File: src/rtl/vga_rx_pkg.sv
// vga_rx_pkg -- shared definitions for the VGA timing receiver.
//   rx_state_t : lock state machine encoding (SEARCH, WAIT_VS, LOCKED)
//   *_DEF      : default 640x480-style timing (800 clk/line, 526 lines/frame)
//   CNT_MAX    : saturation value of the 10-bit line/pixel counters
//   sat_inc()  : 10-bit increment that sticks at CNT_MAX
package vga_rx_pkg;

  typedef enum logic [1:0] {
    SEARCH  = 2'd0,
    WAIT_VS = 2'd1,
    LOCKED  = 2'd2
  } rx_state_t;

  localparam int unsigned H_TOTAL_DEF     = 800;
  localparam int unsigned V_TOTAL_DEF     = 526;
  localparam int unsigned H_SYNC_W        = 96;
  localparam int unsigned V_SYNC_W        = 2;
  localparam int unsigned H_ACT_START_DEF = 145;
  localparam int unsigned H_ACT_W_DEF     = 639;
  localparam int unsigned V_ACT_START_DEF = 36;
  localparam int unsigned V_ACT_H_DEF     = 479;

  localparam logic [9:0] CNT_MAX = 10'd1023;

  function automatic logic [9:0] sat_inc(input logic [9:0] val);
    return (val == CNT_MAX) ? CNT_MAX : val + 10'd1;
  endfunction

endpackage

File: src/rtl/vga_edge_det.sv
// vga_edge_det -- rising-edge detector for one sync input.
//   clk  : pixel clock
//   rst  : asynchronous active-high reset (clears synchronizer and history)
//   din  : raw sync level
//   rise : high for the one sample in which the (optionally synchronized)
//          level goes 0 -> 1, measured against a registered history bit
// Build option: VGA_RX_INPUT_SYNC_EN inserts a 2-flop synchronizer ahead of
// the detector; without it the input is used directly.
module vga_edge_det (
  input  logic clk,
  input  logic rst,
  input  logic din,
  output logic rise
);

  logic sample;
  logic hist_reg;

`ifdef VGA_RX_INPUT_SYNC_EN
  logic [1:0] sync_reg;

  always_ff @(posedge clk or posedge rst) begin
    if (rst) sync_reg <= 2'b00;
    else     sync_reg <= {sync_reg[0], din};
  end

  assign sample = sync_reg[1];
`else
  assign sample = din;
`endif

  always_ff @(posedge clk or posedge rst) begin
    if (rst) hist_reg <= 1'b0;
    else     hist_reg <= sample;
  end

  // A held-high level produces a single pulse, so long sync pulses count once.
  assign rise = sample & ~hist_reg;

endmodule

File: src/rtl/vga_timing_rx.sv
// vga_timing_rx -- measures incoming VGA sync timing, locks onto a stable
// raster and emits active-area pixel coordinates and colour.
//   clk                      : 25 MHz pixel clock
//   rst                      : asynchronous active-high reset
//   i_hsync/i_vsync          : active-high syncs
//   i_red/i_green/i_blue     : 1-bit colour samples
//   o_pix_valid              : pixel inside active window while locked
//   o_pix_x/o_pix_y          : 0-based active-area coordinates
//   o_red/o_green/o_blue     : colour, zero when o_pix_valid=0
//   o_locked                 : timing lock indicator
//   o_frame_start            : pulse on each vsync rise while locked
//   o_sync_err               : pulse on each detected timing violation
//   o_line_len               : last measured line length (saturating)
// Build option: VGA_RX_INPUT_SYNC_EN adds 2-flop synchronizers on all five
// inputs (3 clk latency); default build samples inputs directly (1 clk).
module vga_timing_rx
  import vga_rx_pkg::*;
#(
  parameter int unsigned H_TOTAL     = H_TOTAL_DEF,
  parameter int unsigned V_TOTAL     = V_TOTAL_DEF,
  parameter int unsigned H_ACT_START = H_ACT_START_DEF,
  parameter int unsigned H_ACT_W     = H_ACT_W_DEF,
  parameter int unsigned V_ACT_START = V_ACT_START_DEF,
  parameter int unsigned V_ACT_H     = V_ACT_H_DEF,
  parameter int unsigned LOCK_LINES  = 4
) (
  input  logic       clk,
  input  logic       rst,
  input  logic       i_hsync,
  input  logic       i_vsync,
  input  logic       i_red,
  input  logic       i_green,
  input  logic       i_blue,
  output logic       o_pix_valid,
  output logic [9:0] o_pix_x,
  output logic [9:0] o_pix_y,
  output logic       o_red,
  output logic       o_green,
  output logic       o_blue,
  output logic       o_locked,
  output logic       o_frame_start,
  output logic       o_sync_err,
  output logic [9:0] o_line_len
);

  localparam int LCW = $clog2(LOCK_LINES + 1);

  logic           hs_rise, vs_rise;
  logic [2:0]     rgb_smp;
  rx_state_t      state_reg, state_next;
  logic [LCW-1:0] lock_cnt_reg, lock_cnt_next;
  logic           seen_hs_reg;
  logic [9:0]     h_cnt_reg, v_cnt_reg;
  logic [9:0]     h_inc, h_now, v_now;
  logic           line_ok, in_win, pix_valid_next;
  logic           frame_start_next, sync_err_next;

  vga_edge_det u_hs_edge (.clk(clk), .rst(rst), .din(i_hsync), .rise(hs_rise));
  vga_edge_det u_vs_edge (.clk(clk), .rst(rst), .din(i_vsync), .rise(vs_rise));

`ifdef VGA_RX_INPUT_SYNC_EN
  // Colour goes through the same two stages as the syncs so they stay aligned.
  logic [2:0] rgb_s1_reg, rgb_s2_reg;
  logic [2:0] rgb_in;
  assign rgb_in = {i_red, i_green, i_blue};

  for (genvar gi = 0; gi < 3; gi++) begin : g_rgb_sync
    always_ff @(posedge clk or posedge rst) begin
      if (rst) begin
        rgb_s1_reg[gi] <= 1'b0;
        rgb_s2_reg[gi] <= 1'b0;
      end else begin
        rgb_s1_reg[gi] <= rgb_in[gi];
        rgb_s2_reg[gi] <= rgb_s1_reg[gi];
      end
    end
  end

  assign rgb_smp = rgb_s2_reg;
`else
  assign rgb_smp = {i_red, i_green, i_blue};
`endif

  // Counter values belonging to the sample being taken this cycle; the
  // registered outputs are derived from these so latency is one clock.
  assign h_inc   = sat_inc(h_cnt_reg);
  assign h_now   = hs_rise ? 10'd0 : h_inc;
  assign v_now   = vs_rise ? 10'd0 : (hs_rise ? sat_inc(v_cnt_reg) : v_cnt_reg);
  assign line_ok = (h_inc == 10'(H_TOTAL));

  assign in_win = (h_now >= 10'(H_ACT_START)) && (h_now < 10'(H_ACT_START + H_ACT_W)) &&
                  (v_now >= 10'(V_ACT_START)) && (v_now < 10'(V_ACT_START + V_ACT_H));

  always_comb begin
    state_next       = state_reg;
    lock_cnt_next    = lock_cnt_reg;
    frame_start_next = 1'b0;
    sync_err_next    = 1'b0;
    case (state_reg)
      SEARCH: begin
        // The first hsync after reset closes no complete line, so skip it.
        if (hs_rise && seen_hs_reg) begin
          if (!line_ok) begin
            lock_cnt_next = '0;
            sync_err_next = 1'b1;
          end else if (lock_cnt_reg == LCW'(LOCK_LINES - 1)) begin
            lock_cnt_next = '0;
            state_next    = WAIT_VS;
          end else begin
            lock_cnt_next = lock_cnt_reg + LCW'(1);
          end
        end
      end
      WAIT_VS: begin
        if (hs_rise && !line_ok) begin
          state_next    = SEARCH;
          sync_err_next = 1'b1;
        end else if (vs_rise) begin
          state_next       = LOCKED;
          frame_start_next = 1'b1;
        end
      end
      LOCKED: begin
        if ((hs_rise && !line_ok) || (h_now == CNT_MAX) ||
            (vs_rise && (v_cnt_reg != 10'(V_TOTAL - 1)))) begin
          state_next    = SEARCH;
          lock_cnt_next = '0;
          sync_err_next = 1'b1;
        end else if (vs_rise) begin
          frame_start_next = 1'b1;
        end
      end
      default: begin
        state_next    = SEARCH;
        lock_cnt_next = '0;
      end
    endcase
  end

  assign pix_valid_next = in_win && (state_next == LOCKED);

  always_ff @(posedge clk or posedge rst) begin
    if (rst) begin
      state_reg     <= SEARCH;
      lock_cnt_reg  <= '0;
      seen_hs_reg   <= 1'b0;
      h_cnt_reg     <= '0;
      v_cnt_reg     <= '0;
      o_pix_valid   <= 1'b0;
      o_pix_x       <= '0;
      o_pix_y       <= '0;
      o_red         <= 1'b0;
      o_green       <= 1'b0;
      o_blue        <= 1'b0;
      o_locked      <= 1'b0;
      o_frame_start <= 1'b0;
      o_sync_err    <= 1'b0;
      o_line_len    <= '0;
    end else begin
      state_reg     <= state_next;
      lock_cnt_reg  <= lock_cnt_next;
      seen_hs_reg   <= seen_hs_reg | hs_rise;
      h_cnt_reg     <= h_now;
      v_cnt_reg     <= v_now;
      o_pix_valid   <= pix_valid_next;
      o_pix_x       <= in_win ? (h_now - 10'(H_ACT_START)) : 10'd0;
      o_pix_y       <= in_win ? (v_now - 10'(V_ACT_START)) : 10'd0;
      {o_red, o_green, o_blue} <= pix_valid_next ? rgb_smp : 3'b000;
      o_locked      <= (state_next == LOCKED);
      o_frame_start <= frame_start_next;
      o_sync_err    <= sync_err_next;
      if (hs_rise) o_line_len <= h_inc;
    end
  end

endmodule

File: config.mk
export PLATFORM = asap7
export DESIGN_NAME = vga_timing_rx
export DESIGN_NICKNAME = d
export VERILOG_FILES = /design/src/rtl/vga_rx_pkg.sv /design/src/rtl/vga_edge_det.sv /design/src/rtl/vga_timing_rx.sv
export SDC_FILE = /design/constraint.sdc
export NUM_CORES = 1
export LEC_CHECK = 0
export BUFFER_PORTS_ARGS = -buffer_cell BUFx2_ASAP7_75t_R
export CORE_MARGIN = 1.2
export CORE_UTILIZATION = 35
export CORNER = BC
export DETAILED_ROUTE_END_ITERATION = 6
export HOLD_SLACK_MARGIN = 15.0
export PLACE_DENSITY = 0.64
export SLEW_MARGIN = 20
export SYNTH_ARGS = -nofsm -noshare
export SYNTH_HDL_FRONTEND = slang
export SYNTH_SLANG_ARGS = --single-unit
export TNS_END_PERCENT = 100
File: constraint.sdc
# times in ps, capacitances in fF
create_clock -name clk -period 645 [get_ports clk]
set_input_delay 32.25 -clock clk [delete_from_list [all_inputs] [get_ports clk]]
set_output_delay 32.25 -clock clk [all_outputs]
set_load 10 [all_outputs]
==> metrics.md, run 1 <==
| Metric | Value |
|---|---|
| Outcome | `complete, no violations` |
| Max-cap violations | `0` |
| Async SR Flop Fraction | `100%` |
| Final Max Tran Viols | `0` |
| Chip width | `14.6 um` |
| Die boundary height | `14.6 um` |
| Power Dens Cells | `5010 mW/mm2` |
| Critical Path Start Type | `register` |
| Top cell type by total area after synthesis | `DFFASRHQNx1` |
| Clock Skews | `3.07 ps` |
| Detailed placer's ending HPWL | `689 um` |
| Data arrival time of the critical path | `400 ps` |
| YS warnings | `1` |
| Worst Tran Pin Value | `222 ps` |
| Root buffer selected by CTS | `BUFx4` |
| Peak VDD IR | `0.00143 V` |
| Drt pass-1 iters | `3` |
| Reg2Reg Launch Point | `u_hs_edge.hist_reg$_DFF_PP0_` |
| Vias per cell | `6.27` |
| Slew Limit Headroom | `30.7%` |
| Top layer in use | `M5` |
| Num rows | `44` |
| Util after Layout | `42.5%` |
| GP Congestion | `0.572` |
| Final ANT Viol Nets | `0` |
| Synth top area share | `46.2%` |
| Htree depth | `3` |
| CTS tree | `done` |
| Syn_area_per_cell | `0.145 um2` |
| Cts repair resizes | `0` |
| DRC Markers | `0` |
| CP Class | `register to register` |
| Largest net degree at the start of global routing | `64` |
| Fin. Hold Viols | `0` |
| Clock Pin Slew Worst Setup and Hold Paths | `18 ps` |
| Count of input and output buffers | `42` |
| Vias | `3496` |
| Crit path from | `u_hs_edge.hist_reg$_DFF_PP0_` |
| Cts hold-fix bufs | `12` |
| Global Route Usage Sum | `5.61%` |
| Total power draw | `0.306 mW` |
| Pleak | `30.2 nW` |
| Setup violations, final | `0` |
| Mapped Area | `51.7 um2` |
| Synth Register Bits | `63` |
| Share of cells above drive strength 1 | `35.3%` |
| Clock buffer depth | `2` |
| IO Pins | `44` |
| Sequential share of the synthesized area | `46.2%` |
| Die area | `212 um2` |
| N_diodes | `0` |
| Synth area leaders | `DFFASRHQNx1 (46%), INVx1 (5.2%), OA21x2 (4.5%)` |
| Core Region | `144 um2` |
| Distinct cells, synth | `40` |
| Total congestion overflow | `0` |
| Final worst-path cycle share | `55.5%` |
| Final setup TNS | `0 ps` |
| P&R area growth vs syn | `18.1%` |
| FILL cells | `718` |
| Initial core utilization | `36.0%` |
| Placed Instances | `530` |
| Vias in the first global route | `3143` |
| Max Clock Freq | `2790 MHz` |
| Latest clock arrival within the worst-skew pair | `47 ps` |
| Worst Hold Class | `input port to register` |
| CP endpoint kind | `register` |
| WL final | `945 um` |
| First-iteration detailed-routing DRC count | `58` |
| Non-Filler Instances | `558` |
| RSZ-0062 raised after global routing | `false` |
| Worst slack at placement | `293 ps` |
| Critical path required time | `687 ps` |
| Mapped Cells | `356` |
| # Post-CTS Setup Buffers | `0` |
| Final Worst Setup Slack | `287 ps` |
| Avg WL per Cell | `1.69 um` |
| CP Max Fanout | `35` |
| CTS Sinks | `63` |
| Routed wl M4 | `71 um` |
| Layout net count | `472` |
| Top post-synthesis cells by count | `DFFASRHQNx1 (63), INVx1 (61), OA21x2 (23)` |
| CTS Buf Count | `9` |
| Ys flop type | `DFFASRHQNx1` |
| WL M3 | `451 um` |
| Hold path start | `i_red` |
| M2 wire length | `394 um` |
| Most frequent cell after synthesis | `DFFASRHQNx1` |
| Final min period | `358 ps` |
| First-pass GRT wire length | `1.53 mm` |
-- metal layers --
| metal | track usage, % | vias up |
|---|---|---|
| M1 | - | 1323 |
| M2 | 13.2 | 1980 |
| M3 | 10.6 | 161 |
| M4 | 1.68 | 32 |
| M5 | 1.91 | 0 |
| M6 | 0 | 0 |
| M7 | 0 | - |
-- worst max-delay path, cell delays in order (launching register included) --
cell	delay, ps
DFFASRHQNx1	58
NAND2x2	42
OR4x1	65
OA21x2	27
OA221x2	28
OA221x2	28
OA211x2	52
OA211x2	44
-- cells in the final DEF (no fill, tap or decap), types with 4 or more instances in the layout --
cell type	Yosys	final
INVx1	61	60
AND3x1	7	7
OR2x2	11	11
NAND2x1	22	22
AND3x2	4	4
NOR2x1	13	13
AOI21x1	7	7
BUFx4	0	9
AOI211x1	5	5
OR5x1	6	6
OA211x2	4	4
XNOR2x2	11	11
TIEHIx1	1	63
AO21x1	12	12
DFFASRHQNx1	63	63
AND2x2	20	20
OAI21x1	5	5
BUFx2	5	54
OR3x1	13	13
AND2x4	10	10
OA21x2	23	23
OR4x1	14	14
-- per-stage QoR --
| step | hold slack (ps) | area, um2 |
|---|---|---|
| after global routing | 16.0 | 61.0 |
| after detailed placement | 37.4 | 58.2 |
| after floorplan | 22.3 | 54.4 |
| final | 18.7 | 61.0 |
| after CTS | 17.2 | 61.0 |
| after global placement | 37.1 | 58.2 |
-- cells by family after synthesis --
logic type / share of synthesized area (%)
compound gates: 15.3
flops: 46.2
buf+inv: 8.80
other cells: 0.169
simple gates: 25.2
xor+xnor: 4.34
-- cell type report --
type,count,area (um2),share of cell area [%]
sequential,63,23.9,39.1
timing repair buffer,54,3.94,6.45
clock inverter,3,0.262,0.430
tie,64,2.80,4.59
multi-input combinational,212,23.2,38.0
tap,88,2.57,4.20
clock buffer,13,1.74,2.84
inverter,61,2.68,4.39
-- report_power, final --
part	internal (mW)	leakage, nW	total (mW)	switching [mW]
clock	0.0706	1.64	0.127	0.0568
combinational	0.0254	22.0	0.0663	0.0408
sequential	0.102	6.55	0.112	0.00954
-- path summary, 6_finish.rpt --
path                                          endpoint  slack [ps]  cells past startpoint
max                               o_pix_y[3]$_DFF_PP0_         287                      7
min                                    o_red$_DFF_PP0_          19                      4
max reg2reg                       o_pix_y[3]$_DFF_PP0_         287                      7
min reg2reg                lock_cnt_reg[1]$_DFFE_PP0P_          39                      1
max in group asynchronous       h_cnt_reg[1]$_DFF_PP0_         568                      2
min in group asynchronous         o_pix_y[2]$_DFF_PP0_          29                      2
Note: power is estimated with default switching activity, not from simulation.
==> inputs of run 2 (changes only) <==
==> constraint.sdc (replaced) <==
# times in ps, capacitances in fF
create_clock -name clk -period 340 [get_ports clk]
set_input_delay 17 -clock clk [delete_from_list [all_inputs] [get_ports clk]]
set_output_delay 17 -clock clk [all_outputs]
set_load 10 [all_outputs]
==> metrics.md, run 2 (synthesis gave the netlist of run 1 again) <==
| Metric | Value |
|---|---|
| Die boundary height | `14.6 um (unchanged)` |
| Total power draw | `0.537 mW (was 0.306 mW)` |
| Fin. Hold Viols | `0 (unchanged)` |
| Power Dens Cells | `8680 mW/mm2 (was 5010 mW/mm2)` |
| Final min period | `326 ps (was 358 ps)` |
| Peak VDD IR | `0.00215 V (was 0.00143 V)` |
| Slew Limit Headroom | `32.0% (was 30.7%)` |
| FILL cells | `750 (was 718)` |
| CTS Sinks | `63 (unchanged)` |
| FF-to-FF path depth | `9 (was 7)` |
| Vias | `3534 (was 3496)` |
| Routed wl M4 | `73 um (was 71 um)` |
| CP Class | `register to register (unchanged)` |
| Initial core utilization | `36.0% (unchanged)` |
| Reg2Reg Launch Point | `v_cnt_reg[7]$_DFF_PP0_ (was u_hs_edge.hist_reg$_DFF_PP0_)` |
| Max-cap violations | `0 (unchanged)` |
| Htree depth | `3 (unchanged)` |
| Largest net degree at the start of global routing | `64 (unchanged)` |
| Avg WL per Cell | `1.68 um (was 1.69 um)` |
| Final setup TNS | `0 ps (unchanged)` |
| Final worst-path cycle share | `96.0% (was 55.5%)` |
| Final ANT Viol Nets | `0 (unchanged)` |
| Die area | `212 um2 (unchanged)` |
| Data arrival time of the critical path | `359 ps (was 400 ps)` |
| Crit-path max cell delay | `55 ps (was 65 ps)` |
| Root buffer selected by CTS | `BUFx4 (unchanged)` |
| First-pass GRT wire length | `1.60 mm (was 1.53 mm)` |
| WL final | `962 um (was 945 um)` |
| Critical path required time | `372 ps (was 687 ps)` |
| Commonest cells after routing, fill and taps aside | `BUFx2 (65), DFFASRHQNx1 (63), TIEHIx1 (63), INVx1 (60), OA21x2 (23) (was DFFASRHQNx1 (63), TIEHIx1 (63), INVx1 (60), BUFx2 (54), OA21x2 (23))` |
| GP Congestion | `0.576 (was 0.572)` |
| IO Pins | `44 (unchanged)` |
| CP Max Fanout | `12 (was 35)` |
| Num rows | `44 (unchanged)` |
| Clock Pin Slew Worst Setup and Hold Paths | `17 ps (was 18 ps)` |
| Worst Tran Pin Value | `217 ps (was 222 ps)` |
| Detailed placer's ending HPWL | `705 um (was 689 um)` |
| Clock buffer depth | `2 (unchanged)` |
| DRC Markers | `0 (unchanged)` |
| Vias per cell | `6.16 (was 6.27)` |
| Worst Hold Class | `input port to async pin (was input port to register)` |
| Clock Skews | `3.39 ps (was 3.07 ps)` |
| Chip width | `14.6 um (unchanged)` |
| Reg2reg end | `o_green$_DFF_PP0_ (was o_pix_y[3]$_DFF_PP0_)` |
| Register area | `23.9 um2 (unchanged)` |
| Cells along the critical path | `OR5x1, OR4x1, OA31x2, AO21x2, NAND3x1, OA211x2, BUFx6f, AND3x2, BUFx2 (was NAND2x2, OR4x1, OA21x2, OA221x2, OA221x2, OA211x2, OA211x2)` |
| Drt pass-1 iters | `3 (unchanged)` |
| Placed Instances | `538 (was 530)` |
| Critical Path Start Type | `register (unchanged)` |
| CP endpoint kind | `register (unchanged)` |
| Latest clock arrival within the worst-skew pair | `46 ps (was 47 ps)` |
| Share of cells above drive strength 1 | `37.7% (was 35.3%)` |
| Count of input and output buffers | `42 (unchanged)` |
| Top layer in use | `M5 (unchanged)` |
| Setup violations, final | `0 (unchanged)` |
| Slowest cell on crit path | `DFFASRHQNx1 (was OR4x1)` |
| Area of the multi-input gates | `23.2 um2 (about the same)` |
| CTS tree | `done (unchanged)` |
| Layout net count | `488 (was 472)` |
| First-iteration detailed-routing DRC count | `94 (was 58)` |
| Max Clock Freq | `3060 MHz (was 2790 MHz)` |
| P&R area growth vs syn | `19.8% (was 18.1%)` |
| Non-Filler Instances | `574 (was 558)` |
| Outcome | `complete, no violations (unchanged)` |
| Final Max Tran Viols | `0 (unchanged)` |
| WL M3 | `460 um (was 451 um)` |
| Vias in the first global route | `3285 (was 3143)` |
| M2 wire length | `396 um (was 394 um)` |
| Global Route Usage Sum | `5.86% (was 5.61%)` |
| RSZ-0062 raised after global routing | `false (unchanged)` |
| N_diodes | `0 (unchanged)` |
| Core Region | `144 um2 (unchanged)` |
| Pleak | `31.2 nW (was 30.2 nW)` |
| CTS Buf Count | `9 (unchanged)` |
| Commonest non-fill, non-tap cell in the layout | `BUFx2` |
| Total congestion overflow | `0 (unchanged)` |
| R2R setup slack | `14 ps (was 287 ps)` |
-- run 2: cell type report --
type / count / area share, %
repair buffers: 70 / 8.52
tie cells: 64 / 4.52
flip-flops and latches: 63 / 38.6
clock buffers: 13 / 2.12
clock inverters: 3 / 0.353
well taps: 88 / 4.14
multi-input cells: 212 / 37.5
inverters: 61 / 4.33
-- run 2: layer usage --
metal / global-route usage (%) / vias up
M7: 0 / -
M2: 13.6 / 1975
M5: 2.07 / 0
M4: 1.87 / 36
M6: 0 / 0
M1: - / 1355
M3: 11.1 / 168
-- run 2: critical path, delay by kind of cell, from the launching register on --
| kind | cells | cell delay [ps] |
|---|---|---|
| DFF | 1 | 55 |
| and+or+nand+nor | 4 | 125 |
| buffers and inverters | 2 | 35 |
| AOI/OAI and AO/OA | 3 | 92 |
-- run 2: per-stage QoR --
step	setup WS, ps	cell area (um2)	util, %	hold WS [ps]
3_3_place_gp	26.6	58.9	41.0	20.8
4_1_cts	8.50	61.9	43.1	17.7
2_1_floorplan	55.0	54.4	-	7.03
3_5_place_dp	24.4	58.9	41.0	20.9
5_1_grt	5.22	61.9	43.1	17.7
6_report	13.6	61.9	43.1	14.9
-- run 2: worst max-delay path by stage --
stage               slack (ps)                    from                   end
CTS                          8  h_cnt_reg[0]$_DFF_PP0_      o_blue$_DFF_PP0_
floorplan                   55  h_cnt_reg[1]$_DFF_PP0_  o_pix_x[4]$_DFF_PP0_
finish                      14  v_cnt_reg[7]$_DFF_PP0_     o_green$_DFF_PP0_
global placement            27  h_cnt_reg[3]$_DFF_PP0_  o_pix_x[4]$_DFF_PP0_
global route                 5  v_cnt_reg[7]$_DFF_PP0_      o_blue$_DFF_PP0_
detailed placement          24  h_cnt_reg[0]$_DFF_PP0_  o_pix_x[4]$_DFF_PP0_
-- run 2: report_power, final --
group	switching, mW	internal (mW)
clock	0.101	0.0917
sequential	0.0156	0.194
combinational	0.0821	0.0525
-- run 2: repair_timing --
item                       4_1_cts  5_1_grt
hold buffers                    20        0
hold endpoints to repair         8        0
resized for setup                0        1
setup buffers                    0        0
setup endpoints to repair        0        2
